This design was run with a modified .lib file in place of the original IHP SG13G2 PDK's. Gate delays, capacitances and power were changed (see the excerpt below), so these are not the results of the original IHP SG13G2. The PDK's .lef, .gds and wire RC files are unchanged.

===== src/rtl/groove_sample_scheduler.sv =====
// groove_sample_scheduler: turns signed scan positions into absolute timestamps and strobes fire when sig_time reaches them.
// Define GROOVE_SCHED_SKIP_LATE_EN to drop late targets (missed only, no fire).
module groove_sample_scheduler #(
    parameter int DEPTH = 4
) (
    input  logic        clk,
    input  logic        reset,
    input  logic        sync_start,
    input  logic [31:0] sig_time,
    input  logic        dir,
    input  logic [31:0] afll_ltr,
    input  logic [31:0] afll_rtl,
    input  logic        pos_valid,
    output logic        pos_ready,
    input  logic [15:0] pos_in,
    output logic        fire,
    output logic [31:0] fire_time,
    output logic        missed,
    output logic        busy
);
    localparam int AW = $clog2(DEPTH);
    localparam logic [AW:0] FULL = (AW+1)'(DEPTH);

    typedef enum logic [2:0] {IDLE, READY, MUL1, MUL2, WAIT, FIRE} state_t;

    state_t             state;
    logic [15:0]        mem [DEPTH];
    logic [AW-1:0]      wr_ptr, rd_ptr;
    logic [AW:0]        count;
    logic [31:0]        base, dur, dur_m, target, offset;
    logic [15:0]        pos;
    logic [16:0]        u;
    logic               first;
    logic               push, pop;
    logic signed [31:0] d;

    assign pos_ready = (state != IDLE) && (count != FULL) && !sync_start;
    assign push      = pos_valid && pos_ready;
    assign pop       = (state == READY) && (count != 0) && !sync_start;
    assign busy      = (count != 0) || (state inside {MUL1, MUL2, WAIT, FIRE});
    assign offset    = 32'((49'(u) * 49'(dur_m)) >> 16);
    // Modular difference keeps compares correct across the 32-bit wrap.
    assign d         = sig_time - target;

    always_ff @(posedge clk)
        if (push) mem[wr_ptr] <= pos_in;

    always_ff @(posedge clk or posedge reset) begin
        if (reset) begin
            state     <= IDLE;
            wr_ptr    <= '0;
            rd_ptr    <= '0;
            count     <= '0;
            base      <= '0;
            dur       <= '0;
            dur_m     <= '0;
            target    <= '0;
            pos       <= '0;
            u         <= '0;
            first     <= 1'b0;
            fire      <= 1'b0;
            fire_time <= '0;
            missed    <= 1'b0;
        end else begin
            fire   <= 1'b0;
            missed <= 1'b0;
            if (push) wr_ptr <= wr_ptr + 1'b1;
            if (pop) rd_ptr <= rd_ptr + 1'b1;
            count <= count + (AW+1)'(push) - (AW+1)'(pop);
            if (sync_start) begin
                state  <= READY;
                wr_ptr <= '0;
                rd_ptr <= '0;
                count  <= '0;
                base   <= sig_time;
                dur    <= dir ? afll_rtl : afll_ltr;
            end else begin
                case (state)
                    READY: if (pop) begin
                        pos   <= mem[rd_ptr];
                        state <= MUL1;
                    end
                    MUL1: begin
                        u     <= {1'b0, ~pos[15], pos[14:0]};
                        dur_m <= dur;
                        state <= MUL2;
                    end
                    MUL2: begin
                        target <= base + offset;
                        first  <= 1'b1;
                        state  <= WAIT;
                    end
                    WAIT: begin
                        first <= 1'b0;
                        if (!d[31]) begin
                            missed <= first && (d != 0);
`ifdef GROOVE_SCHED_SKIP_LATE_EN
                            if (first && (d != 0)) begin
                                state <= READY;
                            end else begin
                                fire      <= 1'b1;
                                fire_time <= target;
                                state     <= FIRE;
                            end
`else
                            fire      <= 1'b1;
                            fire_time <= target;
                            state     <= FIRE;
`endif
                        end
                    end
                    FIRE:    state <= READY;
                    default: state <= state;
                endcase
            end
        end
    end
endmodule


===== config.mk =====
export PLATFORM = ihp-sg13g2
export DESIGN_NAME = groove_sample_scheduler
export DESIGN_NICKNAME = d
export VERILOG_FILES = /design/src/rtl/groove_sample_scheduler.sv
export SDC_FILE = /design/constraint.sdc
export NUM_CORES = 2
export LEC_CHECK = 0
export BUFFER_PORTS_ARGS = -buffer_cell sg13g2_buf_1
export CAP_MARGIN = 15
export CELL_PAD_IN_SITES_DETAIL_PLACEMENT = 0
export CELL_PAD_IN_SITES_GLOBAL_PLACEMENT = 1
export CORE_MARGIN = 20
export CORE_UTILIZATION = 29
export CTS_CLUSTER_DIAMETER = 50
export CTS_CLUSTER_SIZE = 5
export DETAILED_ROUTE_END_ITERATION = 10
export LIB_FILES = /design/modified/sg13g2_stdcell_typ_1p20V_25C.lib
export PLACE_DENSITY_LB_ADDON = 0.1
export SYNTH_ARGS = -nofsm -noshare
export SYNTH_HDL_FRONTEND = slang
export SYNTH_SLANG_ARGS = --single-unit

===== constraint.sdc =====
create_clock -name clk -period 6.2 [get_ports clk]
set_input_delay 0.31 -clock clk [delete_from_list [all_inputs] [get_ports clk]]
set_output_delay 0.31 -clock clk [all_outputs]
set_load 0.01 [all_outputs]

===== ihp-sg13g2_excerpts/config.mk =====
# Excerpt of ihp-sg13g2/config.mk
# The design's config.mk overrides what is set with ?=.
export DONT_USE_CELLS += \
sg13g2_lgcp_1 \
sg13g2_sighold \
sg13g2_slgcp_1 \
sg13g2_dfrbp_2
export IO_PLACER_V ?= Metal2
export IO_PLACER_H ?= Metal3
export CORE_MARGIN ?= 17.5
export PLACE_DENSITY ?= 0.65
export MIN_ROUTING_LAYER    ?= Metal2
export MAX_ROUTING_LAYER    ?= Metal5

===== ihp-sg13g2_excerpts/tech.lef =====
# Excerpt of ihp-sg13g2/lef/sg13g2_tech.lef
LAYER Metal2
  TYPE ROUTING ;
  DIRECTION VERTICAL ;
  PITCH 0.48 ;
  WIDTH 0.20 ;
END Metal2
LAYER Metal3
  TYPE ROUTING ;
  DIRECTION HORIZONTAL ;
  PITCH 0.42 ;
  WIDTH 0.20 ;
END Metal3
LAYER Metal4
  TYPE ROUTING ;
  DIRECTION VERTICAL ;
  PITCH 0.48 ;
  WIDTH 0.20 ;
END Metal4
LAYER Metal5
  TYPE ROUTING ;
  DIRECTION HORIZONTAL ;
  PITCH 0.42 ;
  WIDTH 0.20 ;
END Metal5
# Excerpt of ihp-sg13g2/lef/sg13g2_stdcell.lef
SITE CoreSite
  CLASS CORE ;
  SIZE 0.48 BY 3.78 ;
END CoreSite

===== ihp-sg13g2_excerpts/setRC.tcl =====
# Excerpt of ihp-sg13g2/setRC.tcl
# Resistance in kohm and capacitance in pF, per um of wire. Final timing uses extracted values instead.
set_layer_rc -layer Metal2 -resistance 2.53519E-03 -capacitance 1.69121E-04
set_layer_rc -layer Metal3 -resistance 1.54329E-03 -capacitance 1.82832E-04
set_layer_rc -layer Metal4 -resistance 6.31424E-04 -capacitance 1.66454E-04
set_layer_rc -layer Metal5 -resistance 6.84051E-04 -capacitance 8.57431E-05
set_wire_rc -signal -resistance 2.07259E-03 -capacitance 1.73072E-04
set_wire_rc -clock -resistance 2.48603E-03 -capacitance 1.44812E-04

===== ihp-sg13g2_excerpts/modified/cells.lib =====
/* modified .lib (not the original values) */
/* An excerpt, not the whole library; the values are the modified ones that the flow read. Cells:
   for some kinds of gate, the type with the most total area after synthesis. Some cells of the
   worst setup path after synthesis are included. Delay tables are given for some arcs of that path,
   cut to the rows and columns near its slews and loads. Of an arc's conditions, only those that set
   its delay on the path are kept. The other tables are samples, cut to their first index points.
   Everything else is left out. */
/* /design/modified/sg13g2_stdcell_typ_1p20V_25C.lib (modified) */
library (sg13g2_stdcell_typ_1p20V_25C) {
  delay_model : table_lookup;
  capacitive_load_unit (1,pf);
  leakage_power_unit : "1pW";
  time_unit : "1ns";
  voltage_unit : "1V";
  nom_voltage : 1.2;
  power_lut_template (POWER_7x7ds1) {
    variable_1 : input_transition_time;
    variable_2 : total_output_net_capacitance;
  }
  lu_table_template (TIMING_DELAY_7x7ds1) {
    variable_1 : input_net_transition;
    variable_2 : total_output_net_capacitance;
  }
  power_lut_template (passive_POWER_7x1ds1) {
    variable_1 : input_transition_time;
  }
  cell (sg13g2_a21o_1) {
    area : 12.7008;
    pin (X) {
      direction : "output";
      function : "((A1*A2)+B1)";
      timing () {
        related_pin : "B1";
        timing_sense : positive_unate;
        timing_type : combinational;
        when : "(A1 * !A2)";
        cell_rise (TIMING_DELAY_7x7ds1) {
          index_1 ("0.0966, 0.174");
          index_2 ("0.001, 0.0234");
          values ( \
            "0.060864, 0.108358", \
            "0.07574, 0.124867" \
          );
        }
      }
    }
    pin (A1) {
      direction : "input";
      capacitance : 0.00266323;
      rise_capacitance : 0.00265578;
      fall_capacitance : 0.00267069;
    }
    pin (A2) {
      direction : "input";
      capacitance : 0.00275119;
      rise_capacitance : 0.00279436;
      fall_capacitance : 0.00270801;
    }
    pin (B1) {
      direction : "input";
      capacitance : 0.002579;
      rise_capacitance : 0.00264204;
      fall_capacitance : 0.00251596;
    }
  }
  cell (sg13g2_a21oi_1) {
    area : 9.072;
    cell_leakage_power : 154.544;
    pin (Y) {
      direction : "output";
      function : "!((A1*A2)+B1)";
    }
    pin (A1) {
      direction : "input";
      capacitance : 0.00295364;
      rise_capacitance : 0.0029262;
      fall_capacitance : 0.00298108;
    }
    pin (A2) {
      direction : "input";
      capacitance : 0.0029885;
      rise_capacitance : 0.0030339;
      fall_capacitance : 0.0029431;
    }
    pin (B1) {
      direction : "input";
      capacitance : 0.00282072;
      rise_capacitance : 0.00288982;
      fall_capacitance : 0.00275163;
    }
  }
  cell (sg13g2_and2_1) {
    area : 9.072;
    cell_leakage_power : 183.021;
    pin (X) {
      direction : "output";
      function : "(A*B)";
      timing () {
        related_pin : "A";
        timing_sense : positive_unate;
        timing_type : combinational;
        cell_rise (TIMING_DELAY_7x7ds1) {
          index_1 ("0.0186, 0.0966");
          index_2 ("0.001, 0.0234, 0.039");
          values ( \
            "0.078231, 0.159397, 0.210966", \
            "0.116215, 0.198529, 0.250009" \
          );
        }
      }
    }
    pin (A) {
      direction : "input";
      capacitance : 0.00371214;
      rise_capacitance : 0.00371478;
      fall_capacitance : 0.00370948;
    }
    pin (B) {
      direction : "input";
      capacitance : 0.00370274;
      rise_capacitance : 0.00378067;
      fall_capacitance : 0.0036248;
    }
  }
  cell (sg13g2_buf_1) {
    area : 7.2576;
    cell_leakage_power : 158.856;
    pin (X) {
      direction : "output";
      function : "A";
    }
    pin (A) {
      direction : "input";
      capacitance : 0.00332718;
      rise_capacitance : 0.00337031;
      fall_capacitance : 0.00328405;
    }
  }
  cell (sg13g2_buf_8) {
    area : 23.5872;
    pin (X) {
      direction : "output";
      function : "A";
      timing () {
        related_pin : "A";
        timing_sense : positive_unate;
        timing_type : combinational;
        cell_rise (TIMING_DELAY_7x7ds1) {
          index_1 ("0.0186, 0.0966, 0.174");
          index_2 ("0.001, 0.1872, 0.312");
          values ( \
            "0.0519595, 0.119701, 0.160498", \
            "0.087121, 0.155956, 0.196614", \
            "0.109997, 0.180658, 0.221228" \
          );
        }
      }
    }
    pin (A) {
      direction : "input";
      capacitance : 0.0125917;
      rise_capacitance : 0.012802;
      fall_capacitance : 0.0123814;
    }
  }
  cell (sg13g2_dfrbpq_1) {
    area : 48.9888;
    cell_leakage_power : 658.566;
    pin (Q) {
      direction : "output";
      function : "IQ";
      timing () {
        related_pin : "CLK";
        timing_sense : non_unate;
        timing_type : rising_edge;
        cell_rise (TIMING_DELAY_7x7ds1) {
          index_1 ("0.0186, 0.0966");
          index_2 ("0.001, 0.0234, 0.039");
          values ( \
            "0.176633, 0.250358, 0.299305", \
            "0.219088, 0.293463, 0.342541" \
          );
        }
      }
    }
    pin (CLK) {
      direction : "input";
      capacitance : 0.00318513;
      rise_capacitance : 0.00341475;
      fall_capacitance : 0.00291724;
      internal_power () {
        rise_power (passive_POWER_7x1ds1) {
          index_1 ("0.0186, 0.0966, 0.174");
          values ( \
            "0.00894791, 0.00863501, 0.00865639" \
          );
        }
      }
    }
    pin (D) {
      direction : "input";
      capacitance : 0.00163256;
      rise_capacitance : 0.00162096;
      fall_capacitance : 0.00164418;
    }
    pin (RESET_B) {
      direction : "input";
      capacitance : 0.00584966;
      rise_capacitance : 0.00586108;
      fall_capacitance : 0.00584014;
    }
    ff (IQ,IQN) {
      clear : "RESET_B'";
      clocked_on : "CLK";
      next_state : "D";
    }
  }
  cell (sg13g2_inv_1) {
    area : 5.4432;
    cell_leakage_power : 97.655;
    pin (Y) {
      direction : "output";
      function : "!(A)";
      timing () {
        related_pin : "A";
        timing_sense : negative_unate;
        timing_type : combinational;
        cell_rise (TIMING_DELAY_7x7ds1) {
          index_1 ("0.0186, 0.0966");
          index_2 ("0.001, 0.0234");
          values ( \
            "0.0217986, 0.0899907", \
            "0.0422234, 0.135022" \
          );
        }
      }
    }
    pin (A) {
      direction : "input";
      capacitance : 0.00381371;
      rise_capacitance : 0.00388254;
      fall_capacitance : 0.00374489;
    }
  }
  cell (sg13g2_mux2_1) {
    area : 18.144;
    cell_leakage_power : 246.339;
    pin (X) {
      direction : "output";
      function : "(!S*A0)+(S*A1)";
      timing () {
        related_pin : "S";
        timing_sense : negative_unate;
        timing_type : combinational;
        when : "(A0 * !A1)";
        cell_fall (TIMING_DELAY_7x7ds1) {
          index_1 ("0.0966, 0.174, 0.3294");
          index_2 ("0.001, 0.0234, 0.039");
          values ( \
            "0.20467, 0.283216, 0.326353", \
            "0.229987, 0.308392, 0.351706", \
            "0.266301, 0.344818, 0.388013" \
          );
        }
      }
    }
    pin (A0) {
      direction : "input";
      capacitance : 0.00372594;
      rise_capacitance : 0.00378283;
      fall_capacitance : 0.00366903;
    }
    pin (A1) {
      direction : "input";
      capacitance : 0.00386538;
      rise_capacitance : 0.00392205;
      fall_capacitance : 0.00380871;
    }
    pin (S) {
      direction : "input";
      capacitance : 0.00676742;
      rise_capacitance : 0.00682943;
      fall_capacitance : 0.0067054;
    }
  }
  cell (sg13g2_nand2_1) {
    area : 7.2576;
    cell_leakage_power : 107.244;
    pin (Y) {
      direction : "output";
      function : "!(A*B)";
      timing () {
        related_pin : "A";
        timing_sense : negative_unate;
        timing_type : combinational;
        cell_fall (TIMING_DELAY_7x7ds1) {
          index_1 ("0.0186, 0.0966");
          index_2 ("0.001, 0.0234");
          values ( \
            "0.0265314, 0.109245", \
            "0.0465795, 0.145727" \
          );
        }
      }
      internal_power () {
        related_pin : "B";
        rise_power (POWER_7x7ds1) {
          index_1 ("0.0186, 0.0966, 0.174");
          index_2 ("0.001, 0.0234");
          values ( \
            "0.00109335, 0.00117604", \
            "0.00100784, 0.00109974", \
            "0.00107305, 0.00106518" \
          );
        }
      }
    }
    pin (A) {
      direction : "input";
      capacitance : 0.0040403;
      rise_capacitance : 0.0040987;
      fall_capacitance : 0.00398191;
    }
    pin (B) {
      direction : "input";
      capacitance : 0.00416937;
      rise_capacitance : 0.00433444;
      fall_capacitance : 0.00400428;
    }
  }
  cell (sg13g2_nor2_1) {
    area : 7.2576;
    cell_leakage_power : 92.0451;
    pin (Y) {
      direction : "output";
      function : "!(A+B)";
    }
    pin (A) {
      direction : "input";
      capacitance : 0.00304068;
      rise_capacitance : 0.00301218;
      fall_capacitance : 0.00306918;
    }
    pin (B) {
      direction : "input";
      capacitance : 0.00291906;
      rise_capacitance : 0.00299277;
      fall_capacitance : 0.00284534;
    }
  }
  cell (sg13g2_nor3_1) {
    area : 9.072;
    pin (Y) {
      direction : "output";
      function : "!(A+B+C)";
      timing () {
        related_pin : "C";
        timing_sense : negative_unate;
        timing_type : combinational;
        cell_rise (TIMING_DELAY_7x7ds1) {
          index_1 ("0.0186, 0.0966, 0.174");
          index_2 ("0.001, 0.0234");
          values ( \
            "0.0417772, 0.194486", \
            "0.0607453, 0.216843", \
            "0.0732623, 0.239892" \
          );
        }
      }
    }
    pin (A) {
      direction : "input";
      capacitance : 0.00301098;
      rise_capacitance : 0.00297013;
      fall_capacitance : 0.00305182;
    }
    pin (B) {
      direction : "input";
      capacitance : 0.00302226;
      rise_capacitance : 0.00301265;
      fall_capacitance : 0.00303188;
    }
    pin (C) {
      direction : "input";
      capacitance : 0.00289876;
      rise_capacitance : 0.00297618;
      fall_capacitance : 0.00282134;
    }
  }
  cell (sg13g2_o21ai_1) {
    area : 9.072;
    cell_leakage_power : 174.763;
    pin (Y) {
      direction : "output";
      function : "!((A1+A2)*B1)";
      timing () {
        related_pin : "A1";
        timing_sense : negative_unate;
        timing_type : combinational;
        cell_rise (TIMING_DELAY_7x7ds1) {
          index_1 ("0.0186, 0.0966");
          index_2 ("0.001, 0.0234");
          values ( \
            "0.070852, 0.237045", \
            "0.101069, 0.271394" \
          );
        }
      }
    }
    pin (A1) {
      direction : "input";
      capacitance : 0.00407958;
      rise_capacitance : 0.00419166;
      fall_capacitance : 0.00396749;
    }
    pin (A2) {
      direction : "input";
      capacitance : 0.00404213;
      rise_capacitance : 0.00426832;
      fall_capacitance : 0.00381593;
    }
    pin (B1) {
      direction : "input";
      capacitance : 0.00388365;
      rise_capacitance : 0.00399254;
      fall_capacitance : 0.00377476;
    }
  }
  cell (sg13g2_or2_1) {
    area : 9.072;
    cell_leakage_power : 168.896;
    pin (X) {
      direction : "output";
      function : "(A+B)";
      timing () {
        related_pin : "A";
        timing_sense : positive_unate;
        timing_type : combinational;
        cell_rise (TIMING_DELAY_7x7ds1) {
          index_1 ("0.0186, 0.0966, 0.174");
          index_2 ("0.001, 0.0234, 0.039");
          values ( \
            "0.0586214, 0.127235, 0.172405", \
            "0.0972716, 0.166429, 0.211655", \
            "0.122197, 0.192259, 0.237441" \
          );
        }
      }
    }
    pin (A) {
      direction : "input";
      capacitance : 0.00239469;
      rise_capacitance : 0.00238552;
      fall_capacitance : 0.00240384;
    }
    pin (B) {
      direction : "input";
      capacitance : 0.00222821;
      rise_capacitance : 0.00227849;
      fall_capacitance : 0.00217791;
    }
  }
  cell (sg13g2_tiehi) {
    area : 7.2576;
    cell_leakage_power : 70.26;
    pin (L_HI) {
      direction : "output";
      function : "1";
    }
  }
  cell (sg13g2_xnor2_1) {
    area : 14.5152;
    cell_leakage_power : 245.406;
    pin (Y) {
      direction : "output";
      function : "!(A^B)";
      timing () {
        related_pin : "A";
        timing_sense : non_unate;
        timing_type : combinational;
        cell_rise (TIMING_DELAY_7x7ds1) {
          index_1 ("0.0186, 0.0966");
          index_2 ("0.001, 0.0234");
          values ( \
            "0.055484, 0.190143", \
            "0.0835766, 0.222955" \
          );
        }
      }
      internal_power () {
        related_pin : "B";
        rise_power (POWER_7x7ds1) {
          index_1 ("0.0186, 0.0966, 0.174");
          index_2 ("0.001, 0.0234, 0.039");
          values ( \
            "0.00707965, 0.00705022, 0.00688961", \
            "0.00677955, 0.00691986, 0.00688576", \
            "0.00678451, 0.00693226, 0.00688332" \
          );
        }
      }
    }
    pin (A) {
      direction : "input";
      capacitance : 0.00764563;
      rise_capacitance : 0.00769077;
      fall_capacitance : 0.0076005;
    }
    pin (B) {
      direction : "input";
      capacitance : 0.0069201;
      rise_capacitance : 0.00694907;
      fall_capacitance : 0.00689113;
    }
  }
}

(results with the modified .lib)
# --- The excerpt's cells in the synthesized netlist ---
synth_cell_usage:
  columns: ["cell", "n", "area_um2"]
  rows:
  - ["dfrbpq_1", 269, 13178.0]
  - ["xnor2_1", 724, 10509.0]
  - ["nand2_1", 869, 6306.9]
  - ["o21ai_1", 527, 4780.9]
  - ["mux2_1", 198, 3592.5]
  - ["a21oi_1", 365, 3311.3]
  - ["nor2_1", 367, 2663.5]
  - ["buf_1", 300, 2177.3]
  - ["a21o_1", 115, 1460.6]
  - ["or2_1", 159, 1442.4]
  - ["and2_1", 153, 1388.0]
  - ["buf_8", 41, 967.1]
  - ["inv_1", 159, 865.5]
  - ["nor3_1", 78, 707.6]
  - ["tiehi", 1, 7.3]
  - ["other types (26)", 1060, 12806.8]
  - ["total", 5385, 66164.7]

# --- Cell delays on the worst setup path before layout ---
# No wires, ideal clock.
synth_path_start:
  path_type: "register to register"
  launch_clock_arrival_ns: 0.0000
synth_path_arcs:
  columns: ["cell", "pins", "edges", "input_transition_ns", "load_pF", "arc_delay_ns"]
  rows:
  - ["dfrbpq_1", "CLK->Q", "rise->rise", 0.0000, 0.0128, 0.2053]
  - ["buf_8", "A->X", "rise->rise", 0.0706, 0.0410, 0.0901]
  - ["buf_16", "A->X", "rise->rise", 0.0333, 0.0496, 0.0676]
  - ["buf_8", "A->X", "rise->rise", 0.0250, 0.0414, 0.0696]
  - ["buf_4", "A->X", "rise->rise", 0.0318, 0.0472, 0.1076]
  - ["buf_8", "A->X", "rise->rise", 0.0589, 0.0403, 0.0845]
  - ["nand2_1", "A->Y", "rise->fall", 0.0326, 0.0137, 0.0787]
  - ["xnor2_1", "A->Y", "fall->rise", 0.0816, 0.0070, 0.1150]
  - ["xnor2_1", "B->Y", "rise->rise", 0.0966, 0.0144, 0.1630]
  - ["xor2_1", "B->X", "rise->rise", 0.1568, 0.0070, 0.1606]
  - ["xnor2_1", "B->Y", "rise->rise", 0.0970, 0.0123, 0.1496]
  - ["xor2_1", "A->X", "rise->rise", 0.1433, 0.0132, 0.1998]
  - ["[... 21 more ...]", null, null, null, null, null]
  - ["mux2_1", "S->X", "rise->fall", 0.1120, 0.0028, 0.2161]
  - ["nor3_1", "C->Y", "fall->rise", 0.0423, 0.0070, 0.0884]
  - ["xnor2_1", "B->Y", "rise->rise", 0.0972, 0.0039, 0.1116]
  - ["buf_2", "A->X", "rise->rise", 0.0761, 0.0287, 0.1177]
  - ["a22oi_1", "A2->Y", "rise->fall", 0.0652, 0.0106, 0.0764]
  - ["o21ai_1", "A1->Y", "fall->rise", 0.0696, 0.0031, 0.1065]
  - ["a22oi_1", "B1->Y", "rise->fall", 0.0793, 0.0071, 0.0609]
  - ["o21ai_1", "A1->Y", "fall->rise", 0.0539, 0.0103, 0.1545]
  - ["a21o_1", "B1->X", "rise->rise", 0.1485, 0.0040, 0.0773]
  - ["o21ai_1", "B1->Y", "rise->fall", 0.0242, 0.0069, 0.0608]
  - ["xnor2_1", "B->Y", "fall->fall", 0.0705, 0.0038, 0.1070]
  - ["o21ai_1", "A2->Y", "fall->rise", 0.0503, 0.0016, 0.0794]
synth_path_end:
  arrival_time_ns: 5.4101
  required_time_ns: 6.0523
  path_slack_ns: 0.6422

(results with the modified .lib)
==> run summary <==
CLOCKING
-----------------------------------------------------------------------------------------------
Cell chosen for the clock root ...................................................       buf_16
Later-pin clock latency in the skew report .......................................       370 ps
Sinks on Clock Net ...............................................................          269
Clock input transition at the sequential cells of the worst setup and hold paths .        20 ps
Maximum level of the CTS H-tree ..................................................            4
Max clock buf depth ..............................................................            3
TritonCTS clock tree .............................................................        built
Number of clock buffers inserted by TritonCTS ....................................           84

GLOBAL ROUTING
-----------------------------------------------------------------------------------------------
Metal4 Resource Use GR ...........................................................      0.0771%
Number of global-route vias before repair ........................................       37,000
Maximum number of pins on one net before global-route repair .....................           17
Metal2 Use GR ....................................................................        19.8%
Sum of overflow across all layers after global routing ...........................            0
Total Routing Usage GR ...........................................................        7.87%
Number of antenna violations at the first check in global routing ................            0
First-pass GRT wire length .......................................................   251,000 um
Highest-utilization routing layer at the global route stage ......................       Metal2
Metal3 layer usage reported by global route ......................................        12.2%

RUN STATUS
-----------------------------------------------------------------------------------------------
Violations in the final reports .................................................. fanout limit
Outcome .......................................................................... finished, violations left

TIMING
-----------------------------------------------------------------------------------------------
Final Max Slew Viols .............................................................            0
WHS ..............................................................................       151 ps
Maximum clock rate ...............................................................      165 MHz
Total of endpoints with negative setup slack in the final report .................            0
Setup repair after global routing missed its margin ..............................          yes
Slew of the pin with the lowest slew margin ......................................       574 ps
Time the final worst path needs with I/O delays and setup ........................      6070 ps
Max transition margin ............................................................        77.1%
Total count of hold-check failures in the final report ...........................            0
Max-fanout violation count .......................................................            1
Sum Neg Setup Slack ..............................................................         0 ps
Worst-case clock skew ............................................................      24.4 ps
Final clock period utilization by the worst path .................................        97.9%

LOGIC SYNTHESIS
-----------------------------------------------------------------------------------------------
Count of synthesis-stage warnings from yosys .....................................            1
Flop and latch count out of synthesis ............................................          269
Cells after Synth ................................................................        5,385
Most numerous cell in the Yosys netlist ..........................................      nand2_1
Fraction of the yosys area taken by sequential cells .............................        19.9%
Top-area cell type share of the netlist area .....................................        19.9%
Most used flip-flop cell after synthesis .........................................     dfrbpq_1
Avg Synthesized Cell Area ........................................................    12.3 um^2
Biggest area consumer among synthesized cells ....................................     dfrbpq_1
Synth top area cells ............................................................. dfrbpq_1, xnor2_1, nand2_1
Distinct cell type count after synthesis .........................................           41
Leading cell types by count after synthesis ...................................... nand2_1, xnor2_1, o21ai_1, nor2_1, a21oi_1
Synthesized area .................................................................  0.0662 mm^2

DRT
-----------------------------------------------------------------------------------------------
Via count ........................................................................       36,900
Total length of routed wires .....................................................   165,000 um
Vias per std cell ................................................................         5.82
Antenna violation net count after detailed routing ...............................            0
Detailed-route wire length per cell ..............................................      26.0 um
Violation count after the first detailed-route iteration .........................        1,412
First-pass iteration count of the detailed router ................................            7
DRC ..............................................................................            0

DIE
-----------------------------------------------------------------------------------------------
Die Span Y .......................................................................       518 um
Horiz. Die Dim ...................................................................       518 um
Initial core utilization .........................................................        29.4%
TAP cells ........................................................................            0
Placement Rows ...................................................................          125
Core Box Area ....................................................................   0.225 mm^2
Top-level I/O count ..............................................................          153
Die Footprint ....................................................................   0.268 mm^2

JOB
-----------------------------------------------------------------------------------------------
Max-Cap Viols ....................................................................            0

PLACED DESIGN
-----------------------------------------------------------------------------------------------
Number of buffers inserted by port buffering .....................................          152
Routability congestion estimate from global placement ............................        0.477
Half-perimeter wire length after placement .......................................   137,000 um

SETUP PATH
-----------------------------------------------------------------------------------------------
Launch point of the critical path ................................................ dur_m[3]$_DFFE_PP0P_
Worst Path Arrival ...............................................................      6290 ps
Crit Reg-Reg Endpoint ............................................................ target[28]$_DFFE_PP0P_
Register-to-register path setup slack ............................................       130 ps
Kind of start point of the critical path .........................................     register
Crit Path Max Fanout .............................................................            8
Cell seen most often among critical-path stages ..................................      o21ai_1
CP top delay family .............................................................. compound AO/OA/AOI/OAI gates
Critical R2R Launch .............................................................. dur_m[3]$_DFFE_PP0P_
Slowest cell on crit path ........................................................     dfrbpq_1
Required arrival time at the worst endpoint ......................................      6420 ps
Number of buffers and inverters on the critical path .............................           10
Worst Reg-to-Reg Cells ...........................................................           50
Kind of end point of the critical path ...........................................     register
Delay of the slowest cell on the worst path ......................................       230 ps
Critical path class .............................................................. register to register

FINISH
-----------------------------------------------------------------------------------------------
Fraction of final layout cells with drive strength greater than 1 ................        7.09%
Synth-to-layout area growth ......................................................        17.7%
Antenna diodes ...................................................................            0
Fill cell count ..................................................................       15,300
Post-layout net count ............................................................        6,408

HOLD PATH
-----------------------------------------------------------------------------------------------
Tightest Hold Check Type ......................................................... input pin to register
Start point of the worst min-delay path .......................................... sig_time[25]
Worst hold stages ................................................................            3
End point of the worst hold path ................................................. base[25]$_DFFE_PP0P_

## sequential cells by signal, indices dropped and copies added (netlist names)
register	cells
mem	64
base	32
dur	32
dur_m	32
fire_time	32
target	32
pos	16
u	16
count	3
state	3
rd_ptr	2
wr_ptr	2
fire	1
first	1
missed	1
## metrics by stage
stage / instances / worst slack (ps) / util [%] / cell area (um^2)
after floorplan: 5448 / 642 / - / 66600
after global placement: 5929 / -82.9 / 31.0 / 70000
after detailed placement: 5929 / -146 / 31.0 / 70000
after CTS: 6160 / 0.0302 / 33.7 / 76000
after global routing: 6334 / -440 / 34.6 / 77900
final: 6334 / 132 / 34.6 / 77900
## layer usage
layer	wire (um)	share of wire [%]
Metal3	68800	42
Metal2	93300	57
Metal4	2760	1.7
Metal5	33	0.020
## how the worst max path moves through the flow
stage | cells after the start | endpoint | slack (ps)
finish | 50 | target[28]$_DFFE_PP0P_ | 130
global route | 44 | target[28]$_DFFE_PP0P_ | -440
CTS | 44 | target[31]$_DFFE_PP0P_ | 0.03
detailed placement | 45 | target[31]$_DFFE_PP0P_ | -150
global placement | 41 | target[31]$_DFFE_PP0P_ | -80
floorplan | 44 | target[31]$_DFFE_PP0P_ | 640
## worst reg2reg max path, delay by kind of cell (launching register included)
family / cells / stage delay, ps
AOI/OAI and AO/OA: 25 / 2720
and+or+nand+nor: 9 / 1070
DFF: 1 / 230
buffers and inverters: 10 / 1100
xor gates and xnor gates: 6 / 820
## area by class of cell
class / count / area, um^2 / share of cell area [%]
Multi-Input combinational cell: 4509 / 47900 / 61.5
Clock buffer: 122 / 4700 / 6.03
Timing Repair Buffer: 1203 / 10700 / 13.7
Clock inverter: 7 / 50.8 / 0.0652
Inverter: 160 / 875 / 1.12
Tie cell: 64 / 464 / 0.596
Sequential cell: 269 / 13200 / 17.0
## logic make-up after synthesis
family | share of synthesized area (%)
mux | 6.35
simple gates | 27.3
compound gates | 18.2
xor+xnor | 20.2
buf+inv | 8.00
flops | 19.9
other cells | 0.0110
## layout by cell type, fill, tap and decap left out, types with 86 or more instances in the layout
cell,n
a21o_1,114
a21oi_1,350
a22oi_1,123
and2_1,152
buf_1,922
buf_16,97
buf_2,150
dfrbpq_1,244
inv_1,158
mux2_1,198
nand2_1,853
nand2b_1,99
nand3_1,109
nand4_1,86
nor2_1,363
nor2b_1,103
o21ai_1,527
or2_1,159
xnor2_1,724
xor2_1,197
## timing repair
action,CTS,global route
setup buffers,41,179
pin swaps,39,282
hold buffers,61,0
setup endpoints to repair,5,17
resized for setup,6,146
endpoints found under the hold margin,34,0
Power is left out: the tool's default activity adds up to more than one toggle a clock period on the data nets, which glitch-free logic cannot reach.
